Note: the PDK is modified. The flow below ran on IHP SG13G2 with a modified .lib file, in which the cells' delays, pin capacitances and power were randomly rescaled. The results are therefore not those of the original IHP SG13G2. The other PDK files (.lef, .gds, wire RC) are unchanged.

[config.mk]
export PLATFORM = ihp-sg13g2
export DESIGN_NAME = isram_ctrl_flat
export DESIGN_NICKNAME = d
export VERILOG_FILES = /design/src/rtl/isram_ctrl_if.sv /design/src/rtl/isram_ctrl.sv /design/src/flat_wrapper.sv
export SDC_FILE = /design/constraint.sdc
export NUM_CORES = 1
export LEC_CHECK = 0
export BUFFER_PORTS_ARGS = -buffer_cell sg13g2_buf_2
export CORE_MARGIN = 22
export CORE_UTILIZATION = 35
export CTS_BUF_LIST = sg13g2_buf_4 sg13g2_buf_8
export DETAILED_ROUTE_END_ITERATION = 12
export LIB_FILES = /design/modified/sg13g2_stdcell_typ_1p20V_25C.lib
export PLACE_DENSITY = 0.86
export SKIP_CTS_REPAIR_TIMING = 1
export SYNTH_ARGS = -nofsm -noshare
export SYNTH_HDL_FRONTEND = slang
export SYNTH_SLANG_ARGS = --single-unit
[constraint.sdc]
create_clock -name clk -period 3.1 [get_ports clk]
set_clock_uncertainty 0.05 [all_clocks]
set_input_delay 0.93 -clock clk [delete_from_list [all_inputs] [get_ports clk]]
set_output_delay 0.93 -clock clk [all_outputs]
set_load 0.02 [all_outputs]
[src/rtl/isram_ctrl_if.sv]
// Fetch and load/store side of the instruction-SRAM controller.
// The requesting core drives through master; isram_ctrl responds through slave.
interface isram_ctrl_if;
   logic        isram_cs;
   logic [31:3] isram_adr;
   logic [63:0] instr_fromsram;
   logic        lsu_req;
   logic        lsu_we;
   logic [31:0] lsu_adr;
   logic [31:0] lsu_wdata;
   logic [3:0]  lsu_be;
   logic        lsu_gnt;
   logic        lsu_rvalid;
   logic [31:0] lsu_rdata;
   logic        lsu_err;
   logic        lr_isram_cs;
   logic        lr_isram_cs_ff;

   modport master (
      output isram_cs, isram_adr, lsu_req, lsu_we, lsu_adr, lsu_wdata, lsu_be,
      input  instr_fromsram, lsu_gnt, lsu_rvalid, lsu_rdata, lsu_err,
             lr_isram_cs, lr_isram_cs_ff
   );

   modport slave (
      input  isram_cs, isram_adr, lsu_req, lsu_we, lsu_adr, lsu_wdata, lsu_be,
      output instr_fromsram, lsu_gnt, lsu_rvalid, lsu_rdata, lsu_err,
             lr_isram_cs, lr_isram_cs_ff
   );
endinterface

[src/rtl/isram_ctrl.sv]
// Single-port 64-bit ISRAM arbiter: fetch reads by default, LSU steals the macro
// for a fixed two-cycle access followed by at least one fetch slot.
module isram_ctrl #(
   parameter int unsigned ISRAM_AW   = 13,
   parameter logic [31:0] ISRAM_BASE = 32'h0000_0000
) (
   input  logic                clk,
   input  logic                cpurst_n,
   isram_ctrl_if.slave         bus,
   output logic                mem_cs,
   output logic                mem_we,
   output logic [ISRAM_AW-1:0] mem_adr,
   output logic [63:0]         mem_wdata,
   output logic [7:0]          mem_bwe,
   input  logic [63:0]         mem_rdata
);
   typedef enum logic [1:0] {IDLE, LS_ACC, LS_RSP} state_t;

   state_t                r_state;
   state_t                w_state_next;
   logic                  r_we;
   logic [ISRAM_AW+2:2]   r_adr;
   logic [31:0]           r_wdata;
   logic [3:0]            r_be;
   logic                  r_err;
   logic                  r_lr_cs;
   logic                  r_lr_cs_ff;
   logic [31:0]           w_offset;
   logic                  w_err;
   logic                  w_unused;

   // Region check uses 32-bit wrap so addresses below the base also error.
   assign w_offset = bus.lsu_adr - ISRAM_BASE;
   assign w_err    = (w_offset >> (ISRAM_AW + 3)) != 32'd0;
   assign w_unused = ^{bus.isram_adr[31:ISRAM_AW+3], bus.lsu_adr[1:0]};

   assign bus.instr_fromsram = mem_rdata;
   assign bus.lr_isram_cs    = r_lr_cs;
   assign bus.lr_isram_cs_ff = r_lr_cs_ff;
   assign mem_wdata          = {r_wdata, r_wdata};

   generate
      for (genvar gi = 0; gi < 8; gi++) begin : g_bwe
         localparam bit HI_LANE = (gi >= 4);
         assign mem_bwe[gi] = (r_adr[2] == HI_LANE) && r_be[gi % 4];
      end
   endgenerate

   always_ff @(posedge clk or negedge cpurst_n) begin
      if (!cpurst_n) begin
         r_state    <= IDLE;
         r_we       <= 1'b0;
         r_adr      <= '0;
         r_wdata    <= '0;
         r_be       <= '0;
         r_err      <= 1'b0;
         r_lr_cs    <= 1'b0;
         r_lr_cs_ff <= 1'b0;
      end else begin
         r_state    <= w_state_next;
         r_lr_cs    <= (w_state_next != IDLE);
         r_lr_cs_ff <= r_lr_cs;
         if (r_state == IDLE && bus.lsu_req) begin
            r_we    <= bus.lsu_we;
            r_adr   <= bus.lsu_adr[ISRAM_AW+2:2];
            r_wdata <= bus.lsu_wdata;
            r_be    <= bus.lsu_be;
            r_err   <= w_err;
         end
      end
   end

   always_comb begin
      w_state_next   = r_state;
      bus.lsu_gnt    = 1'b0;
      bus.lsu_rvalid = 1'b0;
      bus.lsu_err    = 1'b0;
      bus.lsu_rdata  = 32'd0;
      mem_cs         = 1'b0;
      mem_we         = 1'b0;
      mem_adr        = r_adr[ISRAM_AW+2:3];
      case (r_state)
         IDLE: begin
            bus.lsu_gnt = bus.lsu_req;
            mem_cs      = bus.isram_cs;
            mem_adr     = bus.isram_adr[ISRAM_AW+2:3];
            if (bus.lsu_req) w_state_next = LS_ACC;
         end
         LS_ACC: begin
            mem_cs       = ~r_err;
            mem_we       = r_we;
            w_state_next = LS_RSP;
         end
         LS_RSP: begin
            bus.lsu_rvalid = 1'b1;
            bus.lsu_err    = r_err;
            if (!r_we && !r_err)
               bus.lsu_rdata = r_adr[2] ? mem_rdata[63:32] : mem_rdata[31:0];
            w_state_next = IDLE;
         end
         default: w_state_next = IDLE;
      endcase
   end
endmodule

[src/flat_wrapper.sv]
// flat-port wrapper written by rule: the top's interface ports become plain ports
module isram_ctrl_flat 
#(
   parameter int unsigned ISRAM_AW   = 13,
   parameter logic [31:0] ISRAM_BASE = 32'h0000_0000
)
  (clk, cpurst_n, mem_cs, mem_we, mem_adr, mem_wdata, mem_bwe, mem_rdata, bus_isram_cs, bus_isram_adr, bus_lsu_req, bus_lsu_we, bus_lsu_adr, bus_lsu_wdata, bus_lsu_be, bus_instr_fromsram, bus_lsu_gnt, bus_lsu_rvalid, bus_lsu_rdata, bus_lsu_err, bus_lr_isram_cs, bus_lr_isram_cs_ff);
  isram_ctrl_if bus_i ();
  input  logic clk;
  input  logic cpurst_n;
  output logic mem_cs;
  output logic mem_we;
  output logic [ISRAM_AW-1:0] mem_adr;
  output logic [63:0] mem_wdata;
  output logic [7:0] mem_bwe;
  input  logic [63:0] mem_rdata;
  input wire logic [$bits(bus_i.isram_cs)-1:0] bus_isram_cs;
  input wire logic [$bits(bus_i.isram_adr)-1:0] bus_isram_adr;
  input wire logic [$bits(bus_i.lsu_req)-1:0] bus_lsu_req;
  input wire logic [$bits(bus_i.lsu_we)-1:0] bus_lsu_we;
  input wire logic [$bits(bus_i.lsu_adr)-1:0] bus_lsu_adr;
  input wire logic [$bits(bus_i.lsu_wdata)-1:0] bus_lsu_wdata;
  input wire logic [$bits(bus_i.lsu_be)-1:0] bus_lsu_be;
  output wire logic [$bits(bus_i.instr_fromsram)-1:0] bus_instr_fromsram;
  output wire logic [$bits(bus_i.lsu_gnt)-1:0] bus_lsu_gnt;
  output wire logic [$bits(bus_i.lsu_rvalid)-1:0] bus_lsu_rvalid;
  output wire logic [$bits(bus_i.lsu_rdata)-1:0] bus_lsu_rdata;
  output wire logic [$bits(bus_i.lsu_err)-1:0] bus_lsu_err;
  output wire logic [$bits(bus_i.lr_isram_cs)-1:0] bus_lr_isram_cs;
  output wire logic [$bits(bus_i.lr_isram_cs_ff)-1:0] bus_lr_isram_cs_ff;
  assign bus_i.isram_cs = bus_isram_cs;
  assign bus_i.isram_adr = bus_isram_adr;
  assign bus_i.lsu_req = bus_lsu_req;
  assign bus_i.lsu_we = bus_lsu_we;
  assign bus_i.lsu_adr = bus_lsu_adr;
  assign bus_i.lsu_wdata = bus_lsu_wdata;
  assign bus_i.lsu_be = bus_lsu_be;
  assign bus_instr_fromsram = bus_i.instr_fromsram;
  assign bus_lsu_gnt = bus_i.lsu_gnt;
  assign bus_lsu_rvalid = bus_i.lsu_rvalid;
  assign bus_lsu_rdata = bus_i.lsu_rdata;
  assign bus_lsu_err = bus_i.lsu_err;
  assign bus_lr_isram_cs = bus_i.lr_isram_cs;
  assign bus_lr_isram_cs_ff = bus_i.lr_isram_cs_ff;
  isram_ctrl #(.ISRAM_AW(ISRAM_AW), .ISRAM_BASE(ISRAM_BASE)) u_core (.clk(clk), .cpurst_n(cpurst_n), .bus(bus_i), .mem_cs(mem_cs), .mem_we(mem_we), .mem_adr(mem_adr), .mem_wdata(mem_wdata), .mem_bwe(mem_bwe), .mem_rdata(mem_rdata));
endmodule
[ihp-sg13g2_excerpts/config.mk]
# From ihp-sg13g2/config.mk (excerpt)
# A value set with ?= is a default, which the design's own settings replace.
export DONT_USE_CELLS += \
sg13g2_lgcp_1 \
sg13g2_sighold \
sg13g2_slgcp_1 \
sg13g2_dfrbp_2
export CORE_MARGIN ?= 17.5
export PLACE_DENSITY ?= 0.65
export MIN_ROUTING_LAYER    ?= Metal2
export MAX_ROUTING_LAYER    ?= Metal5
[ihp-sg13g2_excerpts/tech.lef]
# From ihp-sg13g2/lef/sg13g2_tech.lef (excerpt)
LAYER Metal2
  TYPE ROUTING ;
  DIRECTION VERTICAL ;
  PITCH 0.48 ;
  WIDTH 0.20 ;
END Metal2
LAYER Metal3
  TYPE ROUTING ;
  DIRECTION HORIZONTAL ;
  PITCH 0.42 ;
  WIDTH 0.20 ;
END Metal3
LAYER Metal4
  TYPE ROUTING ;
  DIRECTION VERTICAL ;
  PITCH 0.48 ;
  WIDTH 0.20 ;
END Metal4
LAYER Metal5
  TYPE ROUTING ;
  DIRECTION HORIZONTAL ;
  PITCH 0.42 ;
  WIDTH 0.20 ;
END Metal5
# From ihp-sg13g2/lef/sg13g2_stdcell.lef (excerpt)
SITE CoreSite
  CLASS CORE ;
  SIZE 0.48 BY 3.78 ;
END CoreSite
[ihp-sg13g2_excerpts/setRC.tcl]
# From ihp-sg13g2/setRC.tcl (excerpt)
# kohm/um and pF/um, for estimates until the routed wires are extracted.
set_layer_rc -layer Metal2 -resistance 2.53519E-03 -capacitance 1.69121E-04
set_layer_rc -layer Metal3 -resistance 1.54329E-03 -capacitance 1.82832E-04
set_layer_rc -layer Metal4 -resistance 6.31424E-04 -capacitance 1.66454E-04
set_layer_rc -layer Metal5 -resistance 6.84051E-04 -capacitance 8.57431E-05
set_wire_rc -signal -resistance 2.07259E-03 -capacitance 1.73072E-04
set_wire_rc -clock -resistance 2.48603E-03 -capacitance 1.44812E-04
[ihp-sg13g2_excerpts/modified/cells.lib]
/* modified .lib: these are not the original PDK's values */
/* An excerpt, not the whole library; the values are the modified ones that the flow read. Cells:
   for some kinds of gate, the type with the most total area after synthesis of the first run. Some
   cells of the worst setup path after layout of the first run are included. Delay tables are given
   for some arcs of that path, cut to the rows and columns near its slews and loads. Of an arc's
   conditions, only those that set its delay on the path are kept. The other tables are samples, cut
   to their first index points. Other cells, attributes and tables are omitted. */
/* /design/modified/sg13g2_stdcell_typ_1p20V_25C.lib (modified) */
library (sg13g2_stdcell_typ_1p20V_25C) {
  delay_model : table_lookup;
  capacitive_load_unit (1,pf);
  leakage_power_unit : "1pW";
  time_unit : "1ns";
  voltage_unit : "1V";
  nom_voltage : 1.2;
  power_lut_template (POWER_7x7ds1) {
    variable_1 : input_transition_time;
    variable_2 : total_output_net_capacitance;
  }
  lu_table_template (TIMING_DELAY_7x7ds1) {
    variable_1 : input_net_transition;
    variable_2 : total_output_net_capacitance;
  }
  power_lut_template (passive_POWER_7x1ds1) {
    variable_1 : input_transition_time;
  }
  cell (sg13g2_a21oi_1) {
    area : 9.072;
    cell_leakage_power : 82.4234;
    pin (Y) {
      direction : "output";
      function : "!((A1*A2)+B1)";
      timing () {
        related_pin : "A1";
        timing_sense : negative_unate;
        timing_type : combinational;
        cell_rise (TIMING_DELAY_7x7ds1) {
          index_1 ("0.0186, 0.0966");
          index_2 ("0.001, 0.0234");
          values ( \
            "0.0473793, 0.18049", \
            "0.0733743, 0.213274" \
          );
        }
      }
    }
    pin (A1) {
      direction : "input";
      capacitance : 0.00226044;
      rise_capacitance : 0.00223944;
      fall_capacitance : 0.00228144;
    }
    pin (A2) {
      direction : "input";
      capacitance : 0.00228712;
      rise_capacitance : 0.00232187;
      fall_capacitance : 0.00225237;
    }
    pin (B1) {
      direction : "input";
      capacitance : 0.00215872;
      rise_capacitance : 0.0022116;
      fall_capacitance : 0.00210584;
    }
  }
  cell (sg13g2_and2_1) {
    area : 9.072;
    cell_leakage_power : 72.9333;
    pin (X) {
      direction : "output";
      function : "(A*B)";
      timing () {
        related_pin : "A";
        timing_sense : positive_unate;
        timing_type : combinational;
        cell_rise (TIMING_DELAY_7x7ds1) {
          index_1 ("0.0186, 0.0966, 0.174");
          index_2 ("0.001, 0.0234, 0.039");
          values ( \
            "0.0848608, 0.172905, 0.228845", \
            "0.126064, 0.215354, 0.271196", \
            "0.153102, 0.24345, 0.299581" \
          );
        }
      }
    }
    pin (A) {
      direction : "input";
      capacitance : 0.00190692;
      rise_capacitance : 0.00190828;
      fall_capacitance : 0.00190556;
    }
    pin (B) {
      direction : "input";
      capacitance : 0.00190209;
      rise_capacitance : 0.00194212;
      fall_capacitance : 0.00186206;
    }
  }
  cell (sg13g2_buf_1) {
    area : 7.2576;
    cell_leakage_power : 66.1902;
    pin (X) {
      direction : "output";
      function : "A";
      timing () {
        related_pin : "A";
        timing_sense : positive_unate;
        timing_type : combinational;
        cell_rise (TIMING_DELAY_7x7ds1) {
          index_1 ("0.174, 0.3294");
          index_2 ("0.0234, 0.039, 0.0648, 0.108");
          values ( \
            "0.244214, 0.30651, 0.409379, 0.581226", \
            "0.289867, 0.352046, 0.45445, 0.626095" \
          );
        }
      }
      internal_power () {
        related_pin : "A";
        rise_power (POWER_7x7ds1) {
          index_1 ("0.0186, 0.0966");
          index_2 ("0.001, 0.0234, 0.039");
          values ( \
            "0.00622872, 0.00667562, 0.00666414", \
            "0.00593292, 0.00629923, 0.00638294" \
          );
        }
      }
    }
    pin (A) {
      direction : "input";
      capacitance : 0.00181071;
      rise_capacitance : 0.00183418;
      fall_capacitance : 0.00178724;
    }
  }
  cell (sg13g2_buf_2) {
    area : 9.072;
    pin (X) {
      direction : "output";
      function : "A";
      timing () {
        related_pin : "A";
        timing_sense : positive_unate;
        timing_type : combinational;
        cell_fall (TIMING_DELAY_7x7ds1) {
          index_1 ("0.0186, 0.0966");
          index_2 ("0.001, 0.0468");
          values ( \
            "0.0872982, 0.175272", \
            "0.13918, 0.229013" \
          );
        }
      }
    }
    pin (A) {
      direction : "input";
      capacitance : 0.00209541;
      rise_capacitance : 0.0021304;
      fall_capacitance : 0.00206042;
    }
  }
  cell (sg13g2_dfrbpq_1) {
    area : 48.9888;
    cell_leakage_power : 290.994;
    pin (Q) {
      direction : "output";
      function : "IQ";
      timing () {
        related_pin : "CLK";
        timing_sense : non_unate;
        timing_type : rising_edge;
        cell_fall (TIMING_DELAY_7x7ds1) {
          index_1 ("0.0186, 0.0966, 0.174");
          index_2 ("0.001, 0.0234");
          values ( \
            "0.143485, 0.19448", \
            "0.178461, 0.229573", \
            "0.201975, 0.25306" \
          );
        }
      }
    }
    pin (CLK) {
      direction : "input";
      capacitance : 0.00282507;
      rise_capacitance : 0.00302874;
      fall_capacitance : 0.00258746;
      internal_power () {
        rise_power (passive_POWER_7x1ds1) {
          index_1 ("0.0186, 0.0966");
          values ( \
            "0.0130352, 0.0125794" \
          );
        }
      }
    }
    pin (D) {
      direction : "input";
      capacitance : 0.00144801;
      rise_capacitance : 0.00143772;
      fall_capacitance : 0.00145831;
    }
    pin (RESET_B) {
      direction : "input";
      capacitance : 0.00518839;
      rise_capacitance : 0.00519852;
      fall_capacitance : 0.00517995;
    }
    ff (IQ,IQN) {
      clear : "RESET_B'";
      clocked_on : "CLK";
      next_state : "D";
    }
  }
  cell (sg13g2_inv_1) {
    area : 5.4432;
    cell_leakage_power : 47.8824;
    pin (Y) {
      direction : "output";
      function : "!(A)";
      timing () {
        related_pin : "A";
        timing_sense : negative_unate;
        timing_type : combinational;
        cell_rise (TIMING_DELAY_7x7ds1) {
          index_1 ("0.0186, 0.0966, 0.174");
          index_2 ("0.001, 0.0234");
          values ( \
            "0.0310527, 0.128194", \
            "0.0601484, 0.192342", \
            "0.0746835, 0.243155" \
          );
        }
      }
    }
    pin (A) {
      direction : "input";
      capacitance : 0.00306817;
      rise_capacitance : 0.00312354;
      fall_capacitance : 0.00301281;
    }
  }
  cell (sg13g2_mux2_1) {
    area : 18.144;
    cell_leakage_power : 187.218;
    pin (X) {
      direction : "output";
      function : "(!S*A0)+(S*A1)";
      timing () {
        related_pin : "S";
        timing_sense : negative_unate;
        timing_type : combinational;
        when : "(A0 * !A1)";
        cell_fall (TIMING_DELAY_7x7ds1) {
          index_1 ("0.174, 0.3294");
          index_2 ("0.001, 0.0234");
          values ( \
            "0.299562, 0.401687", \
            "0.346862, 0.449133" \
          );
        }
      }
      internal_power () {
        related_pin : "S";
        rise_power (POWER_7x7ds1) {
          index_1 ("0.0186, 0.0966, 0.174");
          index_2 ("0.001, 0.0234, 0.039");
          values ( \
            "0.00671681, 0.00699845, 0.0070188", \
            "0.00664922, 0.00691658, 0.0069598", \
            "0.00662613, 0.0068411, 0.00688668" \
          );
        }
      }
    }
    pin (A0) {
      direction : "input";
      capacitance : 0.00294738;
      rise_capacitance : 0.00299239;
      fall_capacitance : 0.00290236;
    }
    pin (A1) {
      direction : "input";
      capacitance : 0.00305769;
      rise_capacitance : 0.00310251;
      fall_capacitance : 0.00301286;
    }
    pin (S) {
      direction : "input";
      capacitance : 0.00535333;
      rise_capacitance : 0.00540239;
      fall_capacitance : 0.00530427;
    }
  }
  cell (sg13g2_nand2_1) {
    area : 7.2576;
    cell_leakage_power : 64.9965;
    pin (Y) {
      direction : "output";
      function : "!(A*B)";
      timing () {
        related_pin : "A";
        timing_sense : negative_unate;
        timing_type : combinational;
        cell_rise (TIMING_DELAY_7x7ds1) {
          index_1 ("0.0186, 0.0966");
          index_2 ("0.001, 0.0234");
          values ( \
            "0.0236267, 0.0903347", \
            "0.0454538, 0.134694" \
          );
        }
      }
    }
    pin (A) {
      direction : "input";
      capacitance : 0.00320338;
      rise_capacitance : 0.00324968;
      fall_capacitance : 0.00315708;
    }
    pin (B) {
      direction : "input";
      capacitance : 0.00330571;
      rise_capacitance : 0.00343659;
      fall_capacitance : 0.00317482;
    }
  }
  cell (sg13g2_nor2_2) {
    area : 10.8864;
    pin (Y) {
      direction : "output";
      function : "!(A+B)";
      timing () {
        related_pin : "A";
        timing_sense : negative_unate;
        timing_type : combinational;
        cell_rise (TIMING_DELAY_7x7ds1) {
          index_1 ("0.0186, 0.0966");
          index_2 ("0.039, 0.0648");
          values ( \
            "0.162169, 0.242078", \
            "0.195865, 0.276226" \
          );
        }
      }
    }
    pin (A) {
      direction : "input";
      capacitance : 0.00452659;
      rise_capacitance : 0.00449093;
      fall_capacitance : 0.00456225;
    }
    pin (B) {
      direction : "input";
      capacitance : 0.00437137;
      rise_capacitance : 0.00448587;
      fall_capacitance : 0.00425686;
    }
  }
  cell (sg13g2_nor2b_1) {
    area : 9.072;
    cell_leakage_power : 121.14;
    pin (Y) {
      direction : "output";
      function : "!(A+!B_N)";
    }
    pin (A) {
      direction : "input";
      capacitance : 0.00228031;
      rise_capacitance : 0.00233796;
      fall_capacitance : 0.00222267;
    }
    pin (B_N) {
      direction : "input";
      capacitance : 0.00176743;
      rise_capacitance : 0.00179098;
      fall_capacitance : 0.00174388;
    }
  }
  cell (sg13g2_o21ai_1) {
    area : 9.072;
    cell_leakage_power : 110.177;
    pin (Y) {
      direction : "output";
      function : "!((A1+A2)*B1)";
      timing () {
        related_pin : "A1";
        timing_sense : negative_unate;
        timing_type : combinational;
        cell_rise (TIMING_DELAY_7x7ds1) {
          index_1 ("0.0186, 0.0966, 0.174");
          index_2 ("0.001, 0.0234, 0.039");
          values ( \
            "0.0868939, 0.290715, 0.430279", \
            "0.123953, 0.332842, 0.472774", \
            "0.148049, 0.368895, 0.509339" \
          );
        }
      }
    }
    pin (A1) {
      direction : "input";
      capacitance : 0.00364127;
      rise_capacitance : 0.00374131;
      fall_capacitance : 0.00354123;
    }
    pin (A2) {
      direction : "input";
      capacitance : 0.00360785;
      rise_capacitance : 0.00380974;
      fall_capacitance : 0.00340595;
    }
    pin (B1) {
      direction : "input";
      capacitance : 0.0034664;
      rise_capacitance : 0.00356359;
      fall_capacitance : 0.00336921;
    }
  }
}
(results with the modified .lib)
# ---- After elaboration in Yosys (flattened, before gate mapping)
# Index checks and enable logic that the tools add are counted.
dict set report totals {
  latch_bits 0
  mem_count 0
  ramBits 0
  in_bits 166
  ff_bits 56
  rom_bits 0
}
dict set report op_classes {
  muxes 11
  n_div 0
  n_shift 0
  bitwise_logic 2
  reduce_logical 15
  eq_ne 2
  add_sub_neg 0
  mul 0
  magnitude_cmp 0
}
# cell n
set ops {}
lappend ops {{2-to-1 mux 32 bit} 3}
lappend ops {{nonzero test 32 bit} 1}
lappend ops {{2-to-1 mux 13 bit} 1}
lappend ops {{logical AND 1 bit} 10}
lappend ops {{2-to-1 mux 1 bit} 4}
lappend ops {{one-hot mux 2 bit (2 select lines)} 1}
lappend ops {{equality test 2 x 1 -> 1 bit, second input constant} 1}
lappend ops {{equality test 2 bit, second input constant} 1}
lappend ops {{logical NOT 1 bit} 2}
lappend ops {{logical NOT 2 bit} 1}
lappend ops {{2-to-1 mux 2 bit} 1}
lappend ops {{NOT 1 bit} 2}
lappend ops {{one-hot mux 1 bit (2 select lines)} 1}
lappend ops {{nonzero test 2 bit} 1}

# ---- Depth between registers and ports, before layout
# Gate-level depths: netlist of the first run.
dict set report logic_depth {
  depth_word 4
  depth_mapped 5
}

# ---- Worst setup path before layout of the first run
# OpenSTA, ideal clock, no wires.
dict set report synth_path {
  kind {input-to-output}
  from {input bus_lsu_req}
  to {output bus_lsu_gnt}
  arrival_time_ps 1409
  path_slack_ps 711
  stages 4
  cell_sequence {nand2_1 > buf_8 > buf_8 > inv_1}
}
dict set report synth_via {
  elab_chain_len 1
}
# element line
set synth_lines {}
lappend synth_lines {{from (decl)} flat_wrapper.sv:19} ;# input wire logic [$bits(bus_i.lsu_req)-1:0] bus_lsu_req;
lappend synth_lines {{2-to-1 mux 1 bit} isram_ctrl.sv:82} ;# case (r_state)
lappend synth_lines {{to (decl)} flat_wrapper.sv:25} ;# output wire logic [$bits(bus_i.lsu_gnt)-1:0] bus_lsu_gnt;
# No other way between the ends.

# ---- Worst setup path in the final report of the first run
dict set report layout_path {
  from {register u_core.r_state[1]}
  to {output mem_adr[0]}
}
dict set report layout_via {
  elab_chain_len 2
}
# element line
set layout_lines {}
lappend layout_lines {{from (decl)} isram_ctrl.sv:19} ;# state_t r_state;
lappend layout_lines {{from (signal assigned)} isram_ctrl.sv:60} ;# r_state <= w_state_next;
lappend layout_lines {{logical NOT 2 bit} isram_ctrl.sv:82}
lappend layout_lines {{2-to-1 mux 13 bit} isram_ctrl.sv:82}
lappend layout_lines {{to (decl)} flat_wrapper.sv:13} ;# output logic [ISRAM_AW-1:0] mem_adr;
# No other way between the ends.

# ---- Cells and area after synthesis of the first run, for the excerpt's cell types
# cell_type n total_area_um2
set synth_cells_by_type {}
lappend synth_cells_by_type {dfrbpq_1 56 2743.4}
lappend synth_cells_by_type {mux2_1 65 1179.4}
lappend synth_cells_by_type {buf_1 107 776.6}
lappend synth_cells_by_type {nor2b_1 37 335.7}
lappend synth_cells_by_type {a21oi_1 33 299.4}
lappend synth_cells_by_type {and2_1 6 54.4}
lappend synth_cells_by_type {nand2_1 3 21.8}
lappend synth_cells_by_type {inv_1 2 10.9}
lappend synth_cells_by_type {nor2_2 1 10.9}
lappend synth_cells_by_type {buf_2 1 9.1}
lappend synth_cells_by_type {o21ai_1 1 9.1}
lappend synth_cells_by_type {{types not in the excerpt (5)} 46 451.8}
lappend synth_cells_by_type {total 358 5902.2}

# ---- Slew, load and delay along the final worst setup path of the first run
# With extracted wires. A load is pins plus wire; the timer also models wire resistance, so a delay can differ from the table's value at that load.
dict set report layout_path_start {
  kind {reg-to-output}
  launch_clock_arrival_ns 0.3332
}
# cell_type pins edges input_wire_delay_ns in_slew_ns load_cap_pF cell_delay_ns out_arrival_ns
set layout_path_arcs {}
lappend layout_path_arcs {dfrbpq_1 {CLK to Q} {rise to fall} 0.0000 0.0689 0.0205 0.2104 0.5435}
lappend layout_path_arcs {nor2_2 {A to Y} {fall to rise} 0.0003 0.0657 0.0570 0.2375 0.7813}
lappend layout_path_arcs {buf_1 {A to X} {rise to rise} 0.0010 0.2634 0.0540 0.3923 1.1745}
lappend layout_path_arcs {mux2_1 {S to X} {rise to fall} 0.0006 0.3216 0.0062 0.3681 1.5432}
lappend layout_path_arcs {buf_2 {A to X} {fall to fall} 0.0001 0.0664 0.0227 0.1611 1.7044}
dict set report layout_path_end {
  arrival_time_ns 1.7047
  required_time_ns 2.1200
  path_slack_ns 0.4153
}

(results with the modified .lib)
==> results of run 1 <==
-- path summary, 6_finish.rpt --
check                                       start                   endpoint  slack, ns  depth (start not counted)
setup / recovery                u_core.r_state[1]                 mem_adr[0]       0.42                          4
min in group asynchronous                cpurst_n         u_core.r_wdata[27]       1.01                          2
hold / removal             u_core.bus.lr_isram_cs  u_core.bus.lr_isram_cs_ff       0.16                          0
setup reg to reg                u_core.r_state[1]         u_core.r_wdata[14]       0.95                          6
hold reg to reg            u_core.bus.lr_isram_cs  u_core.bus.lr_isram_cs_ff       0.16                          0
max in group asynchronous                cpurst_n          u_core.r_state[1]       1.47                          3
-- synthesized netlist by cell type --
master / number
nand2_1: 3
buf_8: 6
inv_1: 2
nand2b_1: 1
nor2_2: 1
dfrbpq_1: 56
and2_1: 6
buf_1: 107
nand4_1: 1
nor2b_1: 37
o21ai_1: 1
nor4_1: 4
mux2_1: 65
buf_2: 1
nor2_1: 34
a21oi_1: 33
-- stage by stage --
stage	hold WS, ns	utilization	cells
3_5_place_dp	0.146	0.497	615
6_report	0.162	0.505	624
4_1_cts	0.164	0.505	624
5_1_grt	0.175	0.505	624
2_1_floorplan	0.182	-	358
3_3_place_gp	0.143	0.497	615
-- final cells by class --
cell class	count	area, µm²	share of cell area
timing repair buffer	371	3300	0.393
sequential	56	2740	0.326
multi-input combinational	186	2220	0.264
inverter	2	10.9	0.00130
clock buffer	9	131	0.0155
-- worst max-delay path, cell delays in order, from the launching register on --
cell,delay (ns)
dfrbpq_1,0.21
nor2_2,0.24
buf_1,0.39
mux2_1,0.37
buf_2,0.16
-- sequential cells by signal, summed over array words and instances (netlist names) --
| register | count |
|---|---|
| u_core.r_be | 4 |
| u_core.bus.lr_isram_cs | 1 |
| u_core.bus.lr_isram_cs_ff | 1 |
| u_core.r_we | 1 |
| u_core.r_adr | 14 |
| u_core.r_state | 2 |
| u_core.r_err | 1 |
| u_core.r_wdata | 32 |
-- logic make-up (layout without fill, tap and decap cells) --
| group | Yosys count | count (layout) | synth area share |
|---|---|---|---|
| compound gates | 34 | 34 | 0.0523 |
| buf+inv | 116 | 382 | 0.159 |
| flops | 56 | 56 | 0.465 |
| mux | 65 | 65 | 0.200 |
| simple gates | 87 | 87 | 0.124 |
-- metal layers --
layer   track usage  vias up  share of wire
Metal4     0.000298        2          0.015
Metal3        0.164       64           0.52
Metal5     0.000693        -         0.0018
Metal2        0.197     1500           0.46
Metal1            -     1661              -
-- power by group --
part	internal [mW]	switching, mW
logic	0.390	0.443
registers	1.40	0.0792
clock network	0.116	0.141
total	1.90	0.663
==> impl_metrics.csv, run 1 <==
group,metric,value,unit
outcome,status,"finished, final reports clean",
routing,wl_metal4,314,µm
global_route,grt_pass1_vias,3329,
logic_synthesis,syn_avg_cell_area,16.5,µm²
global_route,grt_max_degree,9,
floorplanning,die_h,174,µm
place,gp_congestion,0.717,
logic_synthesis,synthCells,358,
sta,tightest_slew,0.325,ns
routing,metal2_length,9600,µm
routing,vias,3227,
floorplanning,start_util,0.354,
floorplanning,tap_cells,0,
clocking,clockBufferDepth,2,
cells_and_area,area_growth,42.4,%
routing,final_antenna_net_count,0,
place,placed_area,0.00828,mm²
cells_and_area,final_cell_mix,"buf_2 (335), mux2_1 (65), dfrbpq_1 (56)",
setup_path,end_kind,"output port",
global_route,antenna_found_initial,0,
sta,period_needed,2.68,ns
floorplanning,dieWidth,174,µm
clocking,htree_levels,3,
routing,drt_wl_total,20900,µm
floorplanning,coreArea,0.0167,mm²
clocking,root_buffer,"buf_4",
pwr,leakagePower,470,nW
logic_synthesis,synth_area,0.00590,mm²
sta,rsz0062_at_grt,"no",
run,cap_viol_max_count,0,
logic_synthesis,yosysWarnings,1,
setup_path,crit_type,"register to output port",
floorplanning,dieArea,0.0302,mm²
sta,post-route-period-util,0.866,
sta,setup_slack,0.415,ns
routing,dr.pass1.iters,4,
place,io_buffers,335,
logic_synthesis,yosys_register_bits,56,
global_route,grt_overflow,0,
pwr,p_per_area,305,mW/mm²
routing,via_per_inst,5.17,
logic_synthesis,ys_types,16,
sta,final-hold-violation-count,0,
setup_path,cp.arrival,1.70,ns
clocking,cts_tree,"done",
global_route,grt_pass1_wl,29300,µm
cells_and_area,finalInstanceArea,0.00841,mm²
global_route,grt_usage,0.0898,
sta,drv_fanout,0,
sta,fin_tns_setup,0,ns
sta,setup_viol,0,
place,post-place-ws,0.316,ns
place,dp_hpwl,19000,µm
routing,avgRoutedWirePerCell,33.6,µm
routing,drc,0,
cells_and_area,nets,792,
cells_and_area,antenna_cells,0,
cells_and_area,final_common_cell,"buf_2",
routing,dr.first_iter.drc_count,136,
logic_synthesis,yosysTopAreaCell,"dfrbpq_1",
worst_hold_path,hold_class,"register to register",
routing,dr_wl_metal3,11000,µm
floorplanning,ioPinCount,354,
clocking,cts_buffers,9,
logic_synthesis,synth_nets,524,
pwr,power,2.57,mW
setup_path,crit_required,2.12,ns
cells_and_area,drive_gt1_frac,0.553,
sta,final_max_slew_viol_count,0,
sta,relSlewSlack,0.870,
setup_path,critPathLaunchType,"register",
clocking,cts.clk_slew.worst_paths,0.07,ns
logic_synthesis,synth_top_area_share,0.465,
sta,clock.fmax,372,MHz
floorplanning,rows,34,
clocking,clk_latency,0.34,ns
cells_and_area,fillCellCount,911,
clocking,cts_sinks,56,
pwr,vdd_drop_max,4.01,mV
logic_synthesis,ys_seq_area_frac,0.465,
logic_synthesis,synth.top_cells.by_area,"dfrbpq_1 (46%), mux2_1 (20%), buf_1 (13%)",
setup_path,cp_max_fo,8,
Power figures use the tool's default switching activity.
==> run 2, diff against run 1 <==
RECOVER_POWER = 25   (was unset)
SKIP_LAST_GASP = 1   (was unset)
(results with the modified .lib)
==> run 2 against run 1 <==
Sequential power barely moved. Via count hardly changed. Utilization about the same. Worst hold slack did not move. Critical path type unchanged.
==> impl_metrics.csv, run 2 (synthesis results as in run 1) <==
group,metric,value,unit
outcome,status,"finished, final reports clean",
sta,period_needed,2.68,ns
clocking,cts.clk_slew.worst_paths,0.07,ns
floorplanning,tap_cells,0,
cells_and_area,drive_gt1_frac,0.550,
floorplanning,coreArea,0.0167,mm²
place,placed_area,0.00828,mm²
routing,via_per_inst,5.17,
sta,drv_fanout,0,
floorplanning,start_util,0.354,
global_route,grt_overflow,0,
cells_and_area,final_common_cell,"buf_2",
floorplanning,die_h,174,µm
pwr,leakagePower,469,nW
setup_path,cp_max_fo,8,
cells_and_area,final_cell_mix,"buf_2 (333), mux2_1 (65), dfrbpq_1 (56)",
cells_and_area,regArea,0.00274,mm²
global_route,grt_pass1_wl,29300,µm
cells_and_area,top_register,"u_core.r_wdata",
cells_and_area,nets,792,
cells_and_area,area_growth,42.4,%
clocking,htree_levels,3,
clocking,clk_latency,0.34,ns
floorplanning,ioPinCount,354,
pwr,p_per_area,305,mW/mm²
setup_path,critPathLaunchType,"register",
run,cap_viol_max_count,0,
routing,dr_wl_metal3,11000,µm
sta,rsz0062_at_grt,"no",
setup_path,cp.arrival,1.70,ns
global_route,antenna_found_initial,0,
pwr,vdd_drop_max,4.01,mV
sta,relSlewSlack,0.870,
routing,metal2_length,9590,µm
routing,wl_metal4,315,µm
sta,tightest_slew,0.325,ns
floorplanning,dieArea,0.0302,mm²
sta,fin_tns_setup,0,ns
routing,drc,0,
cells_and_area,finalInstanceArea,0.00840,mm²
routing,vias,3228,
global_route,grt_pass1_vias,3329,
setup_path,end_kind,"output port",
sta,post-route-period-util,0.865,
place,io_buffers,335,
sta,final-hold-violation-count,0,
place,dp_hpwl,19000,µm
sta,final_max_slew_viol_count,0,
place,dp.cells,615,
clocking,cts_tree,"done",
cells_and_area,post-route-util,0.504,
sta,clock.fmax,373,MHz
place,gp_congestion,0.717,
setup_path,crit_type,"register to output port",
setup_path,crit_required,2.12,ns
clocking,cts_sinks,56,
routing,dr.first_iter.drc_count,128,
routing,avgRoutedWirePerCell,33.5,µm
global_route,grt_max_degree,9,
cells_and_area,instances_no_fill,624,
routing,drt_wl_total,20900,µm
cells_and_area,fillCellCount,913,
cells_and_area,largest_register_ffs,32,
clocking,cts_buffers,9,
global_route,grt_usage,0.0898,
floorplanning,dieWidth,174,µm
worst_hold_path,hold_class,"register to register",
setup_path,critPathMaxStageDelay,0.39,ns
setup_path,crit_chain,"nor2_2 -> buf_1 -> mux2_1 -> buf_2",
cells_and_area,multi_input_area,0.00222,mm²
floorplanning,rows,34,
setup_path,slowest_stage,"buf_1",
clocking,root_buffer,"buf_4",
sta,setup_viol,0,
cells_and_area,reg_top3,"u_core.r_wdata: 32 flops, u_core.r_adr: 14 flops, u_core.r_be: 4 flops",
routing,final_antenna_net_count,0,
sta,setup_slack,0.417,ns
routing,dr.pass1.iters,4,
clocking,clockBufferDepth,2,
cells_and_area,antenna_cells,0,
place,post-place-ws,0.316,ns
-- run 2: cell count changes in the layout (fill, tap and decap cells not counted) --
cell   before  now
buf_1      36   38
buf_2     335  333
-- run 2: layout make-up --
type	count	area share
inverters	2	0.00130
clock buffers	9	0.0155
repair buffers	371	0.392
flip-flops and latches	56	0.326
multi-input cells	186	0.264
-- run 2: path summary, 6_finish.rpt --
path,cells after the start,start,end,slack [ns]
max,4,u_core.r_state[1],mem_adr[0],0.42
min,0,u_core.bus.lr_isram_cs,u_core.bus.lr_isram_cs_ff,0.16
min in group asynchronous,2,cpurst_n,u_core.r_wdata[27],1.09
max in group asynchronous,3,cpurst_n,u_core.r_state[1],1.39
min reg2reg,0,u_core.bus.lr_isram_cs,u_core.bus.lr_isram_cs_ff,0.16
max reg2reg,6,u_core.r_state[1],u_core.r_wdata[14],0.96
-- run 2: where the power goes --
part / internal, mW / total [mW] / switching (mW)
registers: 1.40 / 1.48 / 0.0793
clock network: 0.116 / 0.258 / 0.141
logic: 0.389 / 0.832 / 0.442
total: 1.90 / 2.57 / 0.663
-- run 2: per-layer routing --
| metal | part of all wire | track usage | up-vias |
|---|---|---|---|
| Metal3 | 0.53 | 0.164 | 66 |
| Metal1 | - | - | 1661 |
| Metal5 | 0.0018 | 0.000693 | - |
| Metal4 | 0.015 | 0.000298 | 2 |
| Metal2 | 0.46 | 0.197 | 1499 |
-- run 2: stage by stage --
stage	hold WS, ns	power (mW)
final	0.162	2.57
after global routing	0.175	2.67
after CTS	0.164	2.59
after detailed placement	0.146	2.34
after global placement	0.143	2.31
after floorplan	0.182	1.98
-- run 2: worst max-delay path, delay by kind of cell (launching register included) --
| family | cells | cell delay (ns) |
|---|---|---|
| simple gates | 1 | 0.24 |
| mux | 1 | 0.37 |
| flops | 1 | 0.21 |
| buf+inv | 2 | 0.55 |
==> run 3, diff against run 2 <==
CORE_UTILIZATION = 43   (was 35)
PLACE_DENSITY = 0.95   (was 0.86)
(results with the modified .lib)
==> run 3 against run 2 <==
Sequential cell count is the same. Clock power is essentially flat. Final area shrank 0.13%. Non-clock buffer count grew 2.
==> impl_metrics.csv, run 3 (synthesis results as in run 1) <==
group,metric,value,unit
outcome,status,"finished, final reports clean",
floorplanning,ioPinCount,354,
cells_and_area,post-route-util,0.634,
routing,via_per_inst,5.34,
sta,final-hold-violation-count,0,
floorplanning,dieWidth,161,µm
clocking,root_buffer,"buf_4",
global_route,grt_max_degree,9,
sta,clock.fmax,359,MHz
sta,post-route-period-util,0.898,
routing,vias,3340,
sta,setup_slack,0.316,ns
sta,fin_tns_setup,0,ns
place,gp_congestion,0.701,
cells_and_area,final_common_cell,"buf_2",
global_route,grt_usage,0.108,
floorplanning,start_util,0.446,
setup_path,cp_max_fo,7,
run,cap_viol_max_count,0,
floorplanning,rows,30,
pwr,comb_power_share,0.324,
cells_and_area,nets,794,
clocking,cts.clk_slew.worst_paths,0.07,ns
place,post-place-ws,0.530,ns
pwr,vdd_drop_max,2.13,mV
place,dp_hpwl,19600,µm
floorplanning,coreArea,0.0132,mm²
cells_and_area,final_cell_mix,"buf_2 (321), mux2_1 (65), dfrbpq_1 (56)",
clocking,cts_buffers,9,
setup_path,crit_type,"register to output port",
place,placed_area,0.00829,mm²
floorplanning,dieArea,0.0260,mm²
pwr,power_frac_clock,0.099,
cells_and_area,antenna_cells,0,
sta,final_max_slew_viol_count,0,
routing,drt_wl_total,21600,µm
clocking,cts_sinks,56,
floorplanning,tap_cells,0,
setup_path,critPathLaunchType,"register",
pwr,leakagePower,288,nW
sta,tightest_slew,0.430,ns
global_route,antenna_found_initial,0,
worst_hold_path,hold_class,"register to register",
setup_path,crit_required,2.12,ns
routing,dr.first_iter.drc_count,244,
sta,relSlewSlack,0.829,
clocking,clockBufferDepth,2,
cells_and_area,area_growth,42.2,%
cells_and_area,top_register,"u_core.r_wdata",
cells_and_area,drive_gt1_frac,0.527,
setup_path,end_kind,"output port",
pwr,switching_power,0.672,mW
cells_and_area,largest_register_ffs,32,
clocking,htree_levels,3,
global_route,grt_pass1_wl,29700,µm
clocking,cts_tree,"done",
global_route,grt_pass1_vias,3427,
clocking,clk_latency,0.33,ns
pwr,internal_power,1.90,mW
place,io_buffers,335,
setup_path,cp.arrival,1.80,ns
routing,avgRoutedWirePerCell,34.5,µm
sta,period_needed,2.78,ns
routing,final_antenna_net_count,0,
pwr,p_seq_frac,0.576,
sta,setup_viol,0,
cells_and_area,fillCellCount,666,
sta,rsz0062_at_grt,"no",
cells_and_area,finalInstanceArea,0.00839,mm²
pwr,switching_share,0.262,
floorplanning,die_h,161,µm
sta,drv_fanout,0,
cells_and_area,reg_top3,"u_core.r_wdata: 32 flops, u_core.r_adr: 14 flops, u_core.r_be: 4 flops",
routing,dr.pass1.iters,4,
routing,drc,0,
pwr,p_per_area,306,mW/mm²
pwr,power,2.57,mW
global_route,grt_overflow,0,
-- run 3: power by group through the flow --
stage	registers, mW	logic, mW	clock network (mW)
floorplan	1.53	0.445	0
global placement	1.49	0.813	0
detailed placement	1.50	0.843	0
CTS	1.48	0.842	0.261
global route	1.50	0.884	0.285
finish	1.48	0.833	0.255
-- run 3: area by class of cell --
cell class	count	area (µm²)	area share
flip-flops and latches	56	2740	0.327
multi-input cells	186	2220	0.264
repair buffers	373	3290	0.392
clock buffers	9	131	0.0156
inverters	2	10.9	0.00130
-- run 3: final timing paths --
check	from	endpoint	slack, ns	depth (start not counted)
max in group asynchronous	cpurst_n	u_core.r_adr[2]	1.38	3
min in group asynchronous	cpurst_n	u_core.r_wdata[20]	0.91	1
worst min register to register	u_core.bus.lr_isram_cs	u_core.bus.lr_isram_cs_ff	0.15	0
worst max-delay path	u_core.r_state[1]	bus_lsu_gnt	0.32	5
worst max register to register	u_core.r_state[1]	u_core.r_wdata[31]	0.68	7
worst min-delay path	u_core.bus.lr_isram_cs	u_core.bus.lr_isram_cs_ff	0.15	0
-- run 3: critical path: stages (launching register included) --
cell,delay (ns)
dfrbpq_1,0.20
nor2_1,0.35
buf_1,0.34
nand2_1,0.25
inv_1,0.13
buf_2,0.20
-- run 3: layer usage --
layer	GRT usage	vias up	part of all wire	routed length [µm]
Metal1	-	1666	-	-
Metal2	0.261	1580	0.49	10600
Metal3	0.178	94	0.48	10500
Metal4	0.00123	0	0.022	476
Metal5	0	-	0	0
-- run 3: metrics by stage --
step	instances	hold slack, ns
CTS	626	0.150
global placement	617	0.129
detailed placement	617	0.132
floorplan	358	0.182
finish	626	0.147
global route	626	0.160
